File: src/rtl/fuzz_ctrl_pkg.sv
// Shared types for the fuzz round controller: FSM state encoding, round result
// codes and counter widths.
package fuzz_ctrl_pkg;

  typedef enum logic [2:0] {
    ST_IDLE = 3'd0,
    ST_HOLD = 3'd1,
    ST_RUN  = 3'd2,
    ST_HALT = 3'd3,
    ST_LOAD = 3'd4,
    ST_DONE = 3'd5
  } state_t;

  typedef enum logic [1:0] {
    RES_NONE    = 2'd0,
    RES_PASS    = 2'd1,
    RES_TIMEOUT = 2'd2
  } result_t;

  localparam int CNT_W = 24;
  localparam int CYC_W = 64;

endpackage

File: src/rtl/fuzz_stall_mon.sv
// Coverage-stall and tohost watchdog monitor; raises the software interrupt
// when coverage stops moving or the DUT goes quiet for too long.
module fuzz_stall_mon import fuzz_ctrl_pkg::*; #(
  parameter int COV_W      = 30,
  parameter int MAX_WAIT   = 1000,
  parameter int WDOG_LIMIT = 50000
) (
  input  logic             clock,
  input  logic             reset,
  input  logic             clear,
  input  logic             run,
  input  logic             run_next,
  input  logic             pass,
  input  logic [COV_W-1:0] cov,
  output logic             interrupt
);

  localparam logic [CNT_W-1:0] WDOG_LIM = CNT_W'(WDOG_LIMIT);

  logic [CNT_W-1:0] stall_q, stall_d;
  logic [CNT_W-1:0] wdog_q, wdog_d;
  logic [CNT_W-1:0] thresh;
  logic [COV_W-1:0] cov_prev_q;
  logic             irq_d;

  function automatic logic [CNT_W-1:0] sat_inc(input logic [CNT_W-1:0] v);
    return (v == {CNT_W{1'b1}}) ? v : v + CNT_W'(1);
  endfunction

  // Threshold scales with coverage magnitude; the product wraps at counter width.
  always_comb begin
    thresh = CNT_W'(MAX_WAIT) * (CNT_W'(cov >> 19) + CNT_W'(1));
    stall_d = stall_q;
    wdog_d  = wdog_q;
    if (run) begin
      stall_d = (cov != cov_prev_q) ? '0 : sat_inc(stall_q);
      wdog_d  = pass ? '0 : sat_inc(wdog_q);
    end
    irq_d = run_next && ((stall_d >= thresh) || (wdog_d >= WDOG_LIM));
  end

  always_ff @(posedge clock) begin
    if (!reset || clear) begin
      stall_q    <= '0;
      wdog_q     <= '0;
      cov_prev_q <= '0;
      interrupt  <= 1'b0;
    end else begin
      stall_q   <= stall_d;
      wdog_q    <= wdog_d;
      interrupt <= irq_d;
      if (run) cov_prev_q <= cov;
    end
  end

endmodule

File: src/rtl/fuzz_round_ctrl.sv
// Fuzzing round sequencer: holds the DUT in reset, runs it until pass or
// timeout, hands the coverage snapshot to the host, then reloads or stops.
module fuzz_round_ctrl import fuzz_ctrl_pkg::*; #(
  parameter int COV_W      = 30,
  parameter int MAX_CYCLES = 200000,
  parameter int MAX_WAIT   = 1000,
  parameter int WDOG_LIMIT = 50000,
  parameter int RST_HOLD   = 8
) (
  input  logic             clock,
  input  logic             reset,
  input  logic             start,
  input  logic [63:0]      tohost,
  input  logic [COV_W-1:0] cov,
  input  logic             cov_ack,
  input  logic             cov_cont,
  input  logic             load_done,
  output logic             dut_reset,
  output logic             clk_en,
  output logic             interrupt,
  output logic             cov_req,
  output logic [COV_W-1:0] cov_snap,
  output logic [1:0]       result,
  output logic             load_req,
  output logic             busy
);

  localparam int                HOLD_W    = (RST_HOLD > 1) ? $clog2(RST_HOLD) : 1;
  localparam logic [HOLD_W-1:0] HOLD_LAST = HOLD_W'(RST_HOLD - 1);
  localparam logic [CYC_W-1:0]  CYC_MAX   = CYC_W'(MAX_CYCLES);

  state_t             state_q, state_d;
  logic [HOLD_W-1:0]  hold_cnt_q;
  logic [CYC_W-1:0]   cyc_q, cyc_inc;
  result_t            res_q;
  logic [COV_W-1:0]   snap_q;
  logic               pass, timeout;
  logic               hold_entry, halt_entry;
  logic               unused_tohost;

  assign unused_tohost = ^tohost[63:1];

  always_ff @(posedge clock) begin
    if (!reset) state_q <= ST_IDLE;
    else        state_q <= state_d;
  end

  always_comb begin
    state_d   = state_q;
    cyc_inc   = cyc_q + CYC_W'(1);
    pass      = 1'b0;
    timeout   = 1'b0;
    dut_reset = 1'b1;
    clk_en    = 1'b0;
    cov_req   = 1'b0;
    load_req  = 1'b0;
    unique case (state_q)
      ST_IDLE: if (start) state_d = ST_HOLD;
      ST_HOLD: begin
        clk_en = 1'b1;
        if (hold_cnt_q == HOLD_LAST) state_d = ST_RUN;
      end
      ST_RUN: begin
        dut_reset = 1'b0;
        clk_en    = 1'b1;
        pass      = tohost[0];
        timeout   = cyc_inc > CYC_MAX;
        if (pass || timeout) state_d = ST_HALT;
      end
      ST_HALT: begin
        dut_reset = 1'b0;
        cov_req   = 1'b1;
        if (cov_ack) state_d = cov_cont ? ST_LOAD : ST_DONE;
      end
      ST_LOAD: begin
        load_req = 1'b1;
        if (load_done) state_d = ST_HOLD;
      end
      ST_DONE: state_d = ST_DONE;
      default: state_d = ST_IDLE;
    endcase
  end

  assign hold_entry = (state_d == ST_HOLD) && (state_q != ST_HOLD);
  assign halt_entry = (state_d == ST_HALT) && (state_q == ST_RUN);

  // Round bookkeeping: hold timer, cycle counter, result and coverage snapshot.
  always_ff @(posedge clock) begin
    if (!reset) begin
      hold_cnt_q <= '0;
      cyc_q      <= '0;
      res_q      <= RES_NONE;
      snap_q     <= '0;
    end else begin
      if (hold_entry) begin
        hold_cnt_q <= '0;
        cyc_q      <= '0;
        res_q      <= RES_NONE;
      end else begin
        if (state_q == ST_HOLD) hold_cnt_q <= hold_cnt_q + HOLD_W'(1);
        if (state_q == ST_RUN)  cyc_q      <= cyc_inc;
      end
      if (halt_entry) begin
        res_q  <= pass ? RES_PASS : RES_TIMEOUT;
        snap_q <= cov;
      end
    end
  end

  assign result   = res_q;
  assign cov_snap = snap_q;
  assign busy     = (state_q != ST_IDLE) && (state_q != ST_DONE);

  fuzz_stall_mon #(
    .COV_W      (COV_W),
    .MAX_WAIT   (MAX_WAIT),
    .WDOG_LIMIT (WDOG_LIMIT)
  ) u_stall_mon (
    .clock     (clock),
    .reset     (reset),
    .clear     (hold_entry),
    .run       (state_q == ST_RUN),
    .run_next  (state_d == ST_RUN),
    .pass      (tohost[0]),
    .cov       (cov),
    .interrupt (interrupt)
  );

endmodule

File: config.mk
export PLATFORM = ihp-sg13g2
export DESIGN_NAME = fuzz_round_ctrl
export DESIGN_NICKNAME = d
export VERILOG_FILES = /design/src/rtl/fuzz_ctrl_pkg.sv /design/src/rtl/fuzz_stall_mon.sv /design/src/rtl/fuzz_round_ctrl.sv
export SDC_FILE = /design/constraint.sdc
export NUM_CORES = 1
export LEC_CHECK = 0
export BUFFER_PORTS_ARGS = -buffer_cell sg13g2_buf_2
export CORE_ASPECT_RATIO = 0.8
export CORE_MARGIN = 20
export CORE_UTILIZATION = 65
export CTS_BUF_LIST = sg13g2_buf_2 sg13g2_buf_4 sg13g2_buf_8
export CTS_CLUSTER_DIAMETER = 100
export CTS_CLUSTER_SIZE = 7
export DETAILED_ROUTE_END_ITERATION = 7
export GPL_ROUTABILITY_DRIVEN = 1
export PLACE_DENSITY = 0.87
export SYNTH_ARGS = -nofsm -noshare
export SYNTH_HDL_FRONTEND = slang
export SYNTH_SLANG_ARGS = --single-unit
File: constraint.sdc
create_clock -name clock -period 8.5 [get_ports clock]
set_input_delay 1.275 -clock clock [delete_from_list [all_inputs] [get_ports clock]]
set_output_delay 1.275 -clock clock [all_outputs]
set_load 0.1 [all_outputs]
==> results of run 1 <==
cell families after synthesis:
group,count (synthesis),share of synthesized area [%]
AOI/OAI and AO/OA,387,15.3
buffers and inverters,310,9.72
and+or+nand+nor,853,28.7
other,1,0.0279
xor gates and xnor gates,181,10.1
muxes,29,2.03
DFF,181,34.1
where the power goes:
part / switching, mW / internal (mW)
logic: 0.225 / 0.137
clock network: 0.265 / 0.426
registers: 0.000773 / 1.15
per-layer routing:
layer	share of wire, %	vias up	track usage (%)
Metal2	50	6251	28.3
Metal1	-	6860	-
Metal5	0.15	-	0.0300
Metal3	45	531	18.4
Metal4	5.2	7	0.256
Yosys cell counts (32+ instances only):
cell type / instances / area, sq um
sg13g2_a21o_1: 36 / 457
sg13g2_a21oi_1: 146 / 1320
sg13g2_a221oi_1: 38 / 552
sg13g2_a22oi_1: 49 / 532
sg13g2_and2_1: 75 / 680
sg13g2_buf_1: 205 / 1490
sg13g2_buf_2: 36 / 327
sg13g2_dfrbpq_1: 181 / 8870
sg13g2_inv_1: 46 / 250
sg13g2_nand2_1: 197 / 1430
sg13g2_nand3_1: 86 / 780
sg13g2_nand4_1: 49 / 533
sg13g2_nor2_1: 209 / 1520
sg13g2_nor2b_1: 32 / 290
sg13g2_nor3_1: 60 / 544
sg13g2_nor4_1: 35 / 381
sg13g2_o21ai_1: 113 / 1030
sg13g2_xnor2_1: 92 / 1340
sg13g2_xor2_1: 89 / 1290
worst max-delay path, cell delays in order:
cell	delay, ps
sg13g2_buf_2	110
sg13g2_buf_1	140
sg13g2_buf_1	170
sg13g2_and2_1	190
sg13g2_a221oi_1	310
sg13g2_xnor2_1	380
sg13g2_nand3_1	140
sg13g2_a21oi_1	100
sg13g2_nor2_1	90
sg13g2_xnor2_1	130
sg13g2_xor2_1	270
sg13g2_o21ai_1	130
sg13g2_o21ai_1	250
sg13g2_a22oi_1	190
sg13g2_nor4_2	180
sg13g2_nor4_2	80
sg13g2_a221oi_1	190
sg13g2_o21ai_1	170
sg13g2_o21ai_1	70
sg13g2_nand3_1	110
sg13g2_a221oi_1	290
sg13g2_nor4_2	110
state kept, by name, summed over array words and instances (netlist names):
register                cells
cyc_q                      64
cov_snap                   30
u_stall_mon.cov_prev_q     30
u_stall_mon.stall_q        24
u_stall_mon.wdog_q         24
hold_cnt_q                  3
state_q                     3
result                      2
u_stall_mon.interrupt       1
metrics by stage:
step	setup WS, ps	area, sq um
2_1_floorplan	4390	27300
6_report	3590	27900
4_1_cts	3670	27900
3_5_place_dp	3340	26700
5_1_grt	3310	27900
3_3_place_gp	3540	26700
worst min path at each step:
stage,startpoint,endpoint,slack [ps],depth (start not counted)
after global placement,cov_snap[21]$_SDFFE_PN0P_,cov_snap[21]$_SDFFE_PN0P_,290,2
after floorplan,u_stall_mon.wdog_q[5]$_SDFF_PP0_,u_stall_mon.wdog_q[5]$_SDFF_PP0_,280,2
after CTS,cov_snap[24]$_SDFFE_PN0P_,cov_snap[24]$_SDFFE_PN0P_,300,2
final,cov_snap[25]$_SDFFE_PN0P_,cov_snap[25]$_SDFFE_PN0P_,300,2
after detailed placement,cov_snap[28]$_SDFFE_PN0P_,cov_snap[28]$_SDFFE_PN0P_,290,2
after global routing,cov_snap[26]$_SDFFE_PN0P_,cov_snap[26]$_SDFFE_PN0P_,310,2
cell type report:
cell class | count | area [sq um]
clock buffer | 49 | 1160
clock inverter | 11 | 59.9
fill | 1813 | 10900
inverter | 49 | 272
multi-input combinational | 1450 | 14600
sequential | 181 | 8870
tie | 181 | 1310
timing repair buffer | 205 | 1620
==> run summary, run 1 <==
From bottom edge to top edge, the die measures 219 microns. The number of cells on the worst reg-to-reg path works out to 19. For this run, the share of the core covered by cells in the final layout is 71.8%.

The average instance in the mapped netlist occupies 13.4 sq um. For this run, the register share of the synthesized area comes to 34.1%. The clock transition at the registers of the reported paths is 30 ps, and the wire length on Metal4 is 2.61 mm.

The count of buffers from port buffering was 74. For the pin with the worst max-slew slack, the measured transition is 560 ps. Detailed placement ended at an HPWL of 39.0 mm.

The initial antenna violation count was 0. The pin count of the biggest net entering global routing is 17, and the data required time of the critical path is 8670 ps. The leakage component of the power came out at 829 nW. Setup repair after global routing left no endpoint under its margin. Worst-case clock buffer depth: 3. 138 I/O pins were placed. The maximum operating frequency was 0.204 GHz; the fraction of layout cells with a size suffix above 1 was 6.91%.

The die outline width is 264 microns. Clock latency on the worst-skew pair, taken at its later pin, is 310 ps. For the max-fanout violation count, the log shows 1. Post-detailed-route via-to-cell ratio: 6.42. The final number of setup-violating endpoints was 0.

The library cells used most frequently in the layout, excluding fill and tap cells, are sg13g2_nor2_1, sg13g2_nand2_1, sg13g2_dfrbpq_1, sg13g2_tiehi, sg13g2_a21oi_1. The clock period minus final worst setup slack was 4910 ps; the worst-case clock skew was 15.2 ps. The logs give 0 for the hold violation count in the final report and 0 for the number of gates resized after CTS. The die area was 57700 sq um; the global-route congestion overflow total was 0. The worst setup path is captured at a flop. TritonCTS built the clock tree. The finished layout holds 2126 standard cells, fillers aside.

The wire length on Metal2 is 25.1 mm. The Yosys warning count is 1, and the net count of the finished layout is 2217. The final weighted congestion of routability-driven global placement was 0.564; the final-layout setup total negative slack was 0 ps. IR analysis of the VDD net gives a maximum drop of 1.38 mV.

The tools report the number of tap cells inserted as 0. TritonCTS created 49 clock buffers. After synthesis the netlist holds a flip-flop and latch count of 181.

The checks that failed: fanout limit. Detailed routing placed a total of 22.8 mm of wire on Metal3. The worst min-delay path class was reg -> reg.

The initial standard-cell utilization of the core was 66.9%; the floorplan core area was 38800 sq um. Max-cap violations in this run came to 0. Counting every sink on the clock net gives 181.

The number of nets with antenna violations after routing was 0; the total power consumption of the routed design was 2.21 mW. The first routing iteration left 1010 violations. The placement row count came out at 46. Synthesis instantiated 40 different standard cells from the library.

For this design the ratio of total power to cell area is 79.3 nW/um^2. Data arrival time at the worst-slack endpoint: 5080 ps. Post-detailed-routing wire length: 50.5 mm.

In this run the tightest slew margin relative to its limit is 77.7%. The tools report the via count of the first global-routing pass as 13400. The dominant register cell in the synthesized netlist was sg13g2_dfrbpq_1.

The tools report the synthesized netlist cell count as 1942. In this run the critical register-to-register path is launched from state_q[2]$_SDFF_PN0_. The run gives 4640 ps as the minimum setup slack among reg-to-reg paths.

The layout overhead on the synthesized area works out to 7.28%. The logs give 0 for the number of pins with negative max-slew slack in the final report and 0 for the count of hold-fix buffers inserted at cts. Worst setup path endpoint: u_stall_mon.interrupt$_SDFF_PP0_.

The worst setup path is of the in -> reg kind. In the routed design, unresolved DRC markers number 0. The level count of the clock H-tree is 5, and the cell area after technology mapping is 26000 sq um. The flow ran to the end, but the final reports show violations.

The number of antenna diodes in the final layout is 0. For this run, the total global-route usage over all layers was measured as 11.5%. The run gives 13600 as the via count of the routed design.

The tools report the type of origin of the critical path as a primary input. The most critical setup path has its startpoint at cov[22]. The pre-antenna-repair detailed-routing pass consisted of 5 iterations. In this run the clock root is driven by a sg13g2_buf_8.

The first global-routing pass estimated 82.2 mm of wire. Most common cell after layout, fill and taps aside: sg13g2_nor2_1. Dividing the detail-routed wire length by the instance count gives 23.8 microns. Counting tap cells, the placed design contains a total of 2066 instances. Biggest fanout along the worst timing path: 8. The worst register-to-register path ends at u_stall_mon.interrupt$_SDFF_PP0_. The number of post-CTS setup repair buffers was 0; the worst hold margin was 299 ps.

Final clock period utilization by the worst path: 57.8%.
(Power assumes the default switching activity.)
==> run 2, diff against run 1 <==
--- a/config.mk
+++ b/config.mk
@@ -8,13 +8,13 @@
 export BUFFER_PORTS_ARGS = -buffer_cell sg13g2_buf_2
 export CORE_ASPECT_RATIO = 0.8
 export CORE_MARGIN = 20
-export CORE_UTILIZATION = 65
+export CORE_UTILIZATION = 56
 export CTS_BUF_LIST = sg13g2_buf_2 sg13g2_buf_4 sg13g2_buf_8
 export CTS_CLUSTER_DIAMETER = 100
 export CTS_CLUSTER_SIZE = 7
 export DETAILED_ROUTE_END_ITERATION = 7
 export GPL_ROUTABILITY_DRIVEN = 1
-export PLACE_DENSITY = 0.87
+export PLACE_DENSITY = 0.8
 export SYNTH_ARGS = -nofsm -noshare
 export SYNTH_HDL_FRONTEND = slang
 export SYNTH_SLANG_ARGS = --single-unit
==> constraint.sdc (replaced) <==
create_clock -name clock -period 4.1 [get_ports clock]
set_input_delay 0.615 -clock clock [delete_from_list [all_inputs] [get_ports clock]]
set_output_delay 0.615 -clock clock [all_outputs]
set_load 0.1 [all_outputs]
==> run 2 against run 1 <==
Compared with the run above:
- the flow still finishes with violations (fanout limit)
- combinational power is 110% higher
- via count down 1.1%
- non-clock buffer count up 19
- sequential share of layout area shrank 0.19 points
==> run summary, run 2 (synthesis gave the netlist of run 1 again) <==
For the worst-case clock buffer depth, the log shows 3. The final reports fail on fanout limit. The number of clock sinks is 181, and the switching power summed over all nets is 1.01 mW.

The post-detailed-routing wire length was 50.2 mm; the iteration count of the initial detailed-routing pass was 5. For the number of inserted filler cells in the final layout, the log shows 2417. The total overflow left after global routing is 0. For this floorplan the total number of well-tap instances is 0.

Cells fill 61.7% of the core in the end. The run gives 1 as the max-fanout violation count. Post-detailed-placement half-perimeter wirelength: 39.4 mm. The worst path needs 3760 ps of the cycle, external delays included.

Number of pins with negative max-slew slack in the final report: 0. Of the total power, registers draw 52.4%. Along the worst path, the maximum fanout reaches 8. In the final timing run, aggregate negative setup slack is 0 ps.

The number of nets with antenna violations after routing is 0. After detailed placement, the total cell area comes to 26800 sq um. The detailed router put a total of 25.3 mm of wire on Metal2. The share of total power dissipated in combinational logic is 16.6%. The initial standard-cell utilization of the core came out at 57.2%.

The worst setup path is launched from a primary input. The highest layer touched by signal routing is Metal4. STA puts the critical path data required time at 4270 ps. Setup violations remaining at the end of the flow were counted as 0. For the pin count of the biggest net entering global routing, the log shows 17. In this run the static leakage power is 1210 nW. The hold violation count in the final report was 0; the worst-case clock skew was 14.0 ps. The via count of the routed design was 13500; the initial antenna violation count was 0. The tools report the start point of the critical path as cov[20]. The fraction of power spent switching nets is 22.0%, and the clock share of power is 31.1%. The final standard cell area without fillers came out at 28000 sq um. The final routed wire length divided by cell count came out at 23.4 microns. The run finished, with violations left.

The run gives 0 as the number of DRC violations after detailed routing. The via count of the first global-routing pass was 13400. The worst register-to-register path begins at cyc_q[35]$_SDFFE_PP0P_. The count of buffers from port buffering works out to 74. Clock tree synthesis selected as its root buffer the cell sg13g2_buf_8.

The logs give 0 for the number of gates resized after CTS and 0.539 for the final weighted congestion of routability-driven global placement. The post-placement cell count is 2085, and the layout overhead on the synthesized area is 7.94%. The power density over the cells is 163 nW/um^2. The aggregate global-route resource usage was 9.94%.

The first global-routing pass estimated 81.3 mm of wire. The run gives 0 as the number of post-CTS setup repair buffers. After detailed routing, the number of vias per cell comes to 6.29. Setup repair after global routing left no endpoint under its margin. Total clock buffers created by CTS: 49. Of the available clock period, the critical path in the final layout requires 91.7%.

Worst min-delay path class: reg -> reg. Timing would allow up to 0.266 GHz. Minimum setup slack among reg-to-reg paths: 580 ps. STA classifies the critical path endpoint as a flop. The post-route netlist has 7.32% of its cells at a drive strength greater than 1. The flip-flop count of the largest register, all copies and words added was 64; the floorplan core area was 45500 sq um.

In this run the horizontal extent of the chip is 281 microns. Leaving out fill and tap cells, the most frequent cell in the layout is sg13g2_nor2_1. For the pin with the worst max-slew slack, the measured transition is 403 ps. Total power consumption of the routed design: 4.57 mW. For the worst slew margin relative to its limit, the log shows 83.9%.

The finished layout holds 2145 standard cells, fillers aside. The type of the worst setup path was in -> reg. Clock latency on the worst-skew pair, taken at its later pin, is 310 ps. In this run the count of I/O pins placed on the die edge is 138. The register with the highest flop count is cyc_q. The die is 233 microns tall. The H-tree was split into 5 levels. In this run the core area contains 50 standard-cell rows.

TritonCTS built the clock tree. The clock transition at the registers of the reported paths works out to 30 ps. The internal power summed over all cells was 3.56 mW.

The die covers 65300 sq um. The worst register-to-register path ends at cov_snap[19]$_SDFFE_PN0P_. Across the run, the number of max-cap violations was 0.

Leaving out fill and tap cells, the most frequent cells in the layout are sg13g2_nor2_1, sg13g2_nand2_1, sg13g2_dfrbpq_1, sg13g2_tiehi, sg13g2_a21oi_1. The number of antenna repair diodes came out at 0. The most critical setup path has its endpoint at u_stall_mon.interrupt$_SDFF_PP0_. For the worst setup path, the data arrival time is 3930 ps. The net count of the finished layout was 2236; the number of design-rule violations left by the first detailed-router iteration was 896.

The routed design uses 1.73 mm of Metal4 wire. After detailed routing, the Metal3 layer carries 23.2 mm of wire. After clock tree synthesis, the flow added hold-fix buffers numbering 0.

Counting cells, the worst reg-to-reg path comes to 19. VDD sags by at most 3.89 mV.
-- run 2: cell count changes in the layout (fill, tap and decap cells not counted) --
cell,change
sg13g2_buf_1,+9
sg13g2_buf_2,+9
sg13g2_buf_8,+1
-- run 2: layout make-up --
cell class	instances	area (sq um)	share of cell area [%]
clock inverters	11	59.9	0.214
multi-input cells	1450	14600	52.0
inverters	49	272	0.971
tie cells	181	1310	4.68
repair buffers	224	1790	6.39
clock buffers	49	1160	4.12
flip-flops and latches	181	8870	31.6
-- run 2: power by group through the flow --
stage | clock network [mW] | logic, mW | registers (mW)
floorplan | 0 | 0.647 | 2.41
global placement | 0 | 0.710 | 2.42
detailed placement | 0 | 0.737 | 2.42
CTS | 1.43 | 0.741 | 2.39
global route | 1.51 | 0.829 | 2.39
finish | 1.42 | 0.757 | 2.39
-- run 2: worst max-delay path: stages --
cell	delay (ps)
sg13g2_buf_2	70
sg13g2_buf_1	160
sg13g2_and2_1	170
sg13g2_a221oi_1	180
sg13g2_buf_1	180
sg13g2_xnor2_1	250
sg13g2_nand3_1	130
sg13g2_a21oi_1	90
sg13g2_nor2_1	90
sg13g2_xnor2_1	130
sg13g2_xor2_1	260
sg13g2_o21ai_1	120
sg13g2_o21ai_1	230
sg13g2_a22oi_1	200
sg13g2_nor4_2	180
sg13g2_nor4_2	80
sg13g2_a221oi_1	190
sg13g2_o21ai_1	160
sg13g2_o21ai_1	70
sg13g2_nand3_1	100
sg13g2_a221oi_1	190
sg13g2_nor4_2	70
-- run 2: stage by stage --
step                      hold slack (ps)  setup slack [ps]
after floorplan                       276               653
after global placement                288               209
after detailed placement              291               104
after CTS                             299               416
after global routing                  312              67.7
final                                 297               340
-- run 2: worst min-delay path by stage --
stage / to / slack (ps) / startpoint / cells after the start
after floorplan: u_stall_mon.wdog_q[5]$_SDFF_PP0_ / 280 / u_stall_mon.wdog_q[5]$_SDFF_PP0_ / 2
after global placement: cov_snap[19]$_SDFFE_PN0P_ / 290 / cov_snap[19]$_SDFFE_PN0P_ / 2
after detailed placement: cov_snap[24]$_SDFFE_PN0P_ / 290 / cov_snap[24]$_SDFFE_PN0P_ / 2
after CTS: cov_snap[24]$_SDFFE_PN0P_ / 300 / cov_snap[24]$_SDFFE_PN0P_ / 2
after global routing: cov_snap[22]$_SDFFE_PN0P_ / 310 / cov_snap[22]$_SDFFE_PN0P_ / 2
final: cov_snap[22]$_SDFFE_PN0P_ / 300 / cov_snap[22]$_SDFFE_PN0P_ / 2
-- run 2: metal layers --
metal,track usage [%],up-vias
Metal5,0,-
Metal4,0.106,0
Metal3,16.4,380
Metal1,-,6897
Metal2,24.1,6221
==> run 3, diff against run 2 <==
--- a/config.mk
+++ b/config.mk
@@ -6,15 +6,17 @@
 export NUM_CORES = 1
 export LEC_CHECK = 0
 export BUFFER_PORTS_ARGS = -buffer_cell sg13g2_buf_2
+export CELL_PAD_IN_SITES_DETAIL_PLACEMENT = 1
+export CELL_PAD_IN_SITES_GLOBAL_PLACEMENT = 1
 export CORE_ASPECT_RATIO = 0.8
 export CORE_MARGIN = 20
-export CORE_UTILIZATION = 56
+export CORE_UTILIZATION = 44
 export CTS_BUF_LIST = sg13g2_buf_2 sg13g2_buf_4 sg13g2_buf_8
 export CTS_CLUSTER_DIAMETER = 100
 export CTS_CLUSTER_SIZE = 7
 export DETAILED_ROUTE_END_ITERATION = 7
 export GPL_ROUTABILITY_DRIVEN = 1
-export PLACE_DENSITY = 0.8
+export PLACE_DENSITY_LB_ADDON = 0.1
 export SYNTH_ARGS = -nofsm -noshare
 export SYNTH_HDL_FRONTEND = slang
 export SYNTH_SLANG_ARGS = --single-unit
==> run 3 against run 2 <==
Compared with the run above:
- first-iteration DRC count is 37% lower
- fmax is 1.8% lower
- worst setup slack worse by 69 ps
- largest power group unchanged
- final cell count is 1.3% higher
- sequential share of layout area is 0.23 points lower
- core utilization is 12 points lower
- global-route usage is 0.70 points lower
- total power is 1.1% higher
- the run still ends with fanout limit unresolved
- via count is 2.3% lower
- clock skew is 2.6 ps lower
- non-clock buffer count is 27 higher
==> run summary, run 3 (synthesis gave the netlist of run 1 again) <==
Counting every sink on the clock net gives 181. The floorplan step defined a die boundary enclosing 80200 sq um. The flow ran to the end, but the final reports show violations. The number of tap cells inserted was 0. The most used routing layer in global routing was Metal2.

The tools report the via count of the routed design as 13200. The clock period minus final worst setup slack works out to 3830 ps. Final hold analysis gives a worst-case slack of 303 ps.

Cells fill 49.2% of the core in the end. The die boundary height was 257 microns; the final worst slack was 271 ps. The finished cells cover 28300 sq um. The analysis attributes to cell leakage a power of 1710 nW. The final routed wire length divided by cell count was 26.0 microns. The tools report the number of nets with antenna violations after routing as 0. After detailed routing, the total wire length is 56.4 mm. The global-route congestion overflow total was 0. The max-fanout violation count was 1; the I/O pin count was 138.

The congestion estimate from routability-driven global placement came to 0.520. The core region is 57400 sq um. Including well taps, the total number of placed cells is 2108.

The library cells used most frequently in the layout, excluding fill and tap cells, are sg13g2_nor2_1, sg13g2_nand2_1, sg13g2_dfrbpq_1, sg13g2_tiehi, sg13g2_buf_1. The later pin in the worst-skew pair is clocked with a latency of 310 ps. The worst min-delay path class is reg -> reg. Across the run, the number of max-cap violations was 0. Compared with the post-synthesis result, the final layout area differs by 8.74%.

Overall power consumption after layout is estimated at 4.62 mW. Number of antenna repair diodes: 0. The checks that failed: fanout limit. In the detailed route, the total length drawn on Metal3 is 26.8 mm. The worst-case clock buffer depth is 3. The level count of the clock H-tree came out at 5.

TritonCTS built the clock tree. The floorplan has 56 rows. By startpoint and endpoint, the worst setup path is classified as in -> reg. For the placed cell area, the log shows 27000 sq um. The most common cell after layout, fill and taps aside was sg13g2_nor2_1. The worst slew margin relative to its limit is 77.6%, and the actual transition at the worst max-transition pin is 561 ps. In this run, the number of DRC markers left after iteration 0 of detailed routing was 561. The global-route wire length before repair was 91.2 mm; the count of hold-fix buffers inserted at cts was 0. For the number of pins with negative max-slew slack in the final report, the log shows 0. The tools report the type of origin of the critical path as a primary input. More flip-flops sit in one register than any other, and that register is cyc_q. The aggregate global-route resource usage was 9.24%; the net count of the finished layout was 2263. The register with the most flip-flops in the layout has 64 of them. Counting the fill cells in the layout gives 4219. The via count of the first global-routing pass was 14200; the worst-case clock skew was 11.4 ps.

The cell sitting at the root of the clock tree is a sg13g2_buf_8. The total clock buffers created by CTS is 49. Global routing used 0.124% of the available Metal4 tracks. The fraction of layout cells with a size suffix above 1 was 7.60%. Detailed routing placed a total of 709 microns of wire on Metal4. Clock-pin slew was measured on the worst setup and hold paths at 30 ps. The final-layout setup total negative slack is 0 ps. For the Metal2 capacity usage during global routing, the log shows 21.6%. The Metal3 demand-to-capacity share in global routing was 15.9%. The post-detailed-route via-to-cell ratio came out at 6.07. The hold violation count in the final report came out at 0.

The tools report the data arrival time at the worst-slack endpoint as 4010 ps. Iteration count of the initial detailed-routing pass: 4. The tools report the initial antenna violation count as 0.

Entering global routing, the biggest net connects 17 pins. The count of buffers added on input and output ports is 74. The worst setup slack before clock tree synthesis is -53.6 ps, and the final non-filler cell total is 2172. Kind of end point of the critical path: a flop.

At the worst endpoint, the required time is 4280 ps. Along the worst path, the maximum fanout reaches 8. Dividing total power by cell area gives a power density of 164 nW/um^2. The final clock period utilization by the worst path is 93.4%, and the die outline width is 312 microns. The tools report the post-detailed-placement half-perimeter wirelength as 44.8 mm. The logs give 0 for the number of DRC violations after detailed routing and 3.94 mV for the worst voltage drop across the vdd grid. The maximum operating frequency is 0.261 GHz, and the initial standard-cell utilization of the core is 45.3%. Setup violations remaining at the end of the flow were counted as 0.

The run gives 28.9 mm as the wire length on Metal2.
[run 3: cell types whose count changed in the layout (fill, tap and decap cells not counted), sizes merged]
cell and delta:
buf +27
[run 3: where the power goes]
group / internal (mW) / switching (mW)
combinational: 0.305 / 0.491
clock: 0.884 / 0.548
sequential: 2.39 / 0.00122
[run 3: what timing repair did]
| action | in CTS | in global routing |
|---|---|---|
| endpoints found under the hold margin | 0 | 0 |
| setup buffers | 0 | 4 |
| setup endpoints to repair | 0 | 1 |
| gates resized for setup | 0 | 2 |
[run 3: layer usage]
| layer | part of all wire [%] | up-vias |
|---|---|---|
| Metal1 | - | 6963 |
| Metal3 | 47 | 140 |
| Metal4 | 1.3 | 2 |
| Metal5 | 0.016 | - |
| Metal2 | 51 | 6079 |
[run 3: cell type report]
class                   count  area (sq um)  area share, %
tie cells                 181          1310           4.65
multi-input cells        1450         14600           51.7
repair buffers            251          1990           7.05
clock inverters            11          59.9          0.212
flip-flops and latches    181          8870           31.4
clock buffers              49          1160           4.09
inverters                  49           272          0.963
[run 3: path summary, 6_finish.rpt]
| check | startpoint | endpoint | slack [ps] | depth (start not counted) |
|---|---|---|---|---|
| min reg2reg | cov_snap[24]$_SDFFE_PN0P_ | cov_snap[24]$_SDFFE_PN0P_ | 300 | 2 |
| min | cov_snap[24]$_SDFFE_PN0P_ | cov_snap[24]$_SDFFE_PN0P_ | 300 | 2 |
| max | cov[19] | u_stall_mon.interrupt$_SDFF_PP0_ | 270 | 23 |
| max reg2reg | state_q[2]$_SDFF_PN0_ | u_stall_mon.interrupt$_SDFF_PP0_ | 470 | 21 |
[run 3: worst max-delay path, cell delays in order]
cell,delay [ps]
sg13g2_buf_2,120
sg13g2_buf_2,160
sg13g2_buf_1,130
sg13g2_xnor2_1,190
sg13g2_nor3_1,90
sg13g2_a21o_1,160
sg13g2_and2_1,130
sg13g2_nor4_1,220
sg13g2_or4_1,180
sg13g2_a221oi_1,90
sg13g2_or3_1,200
sg13g2_a221oi_1,210
sg13g2_a221oi_1,80
sg13g2_buf_2,110
sg13g2_a221oi_1,200
sg13g2_nor3_1,100
sg13g2_xnor2_1,180
sg13g2_nor2_2,160
sg13g2_nor2_1,70
sg13g2_o21ai_1,120
sg13g2_nand3_1,140
sg13g2_a221oi_1,250
sg13g2_nor4_2,90
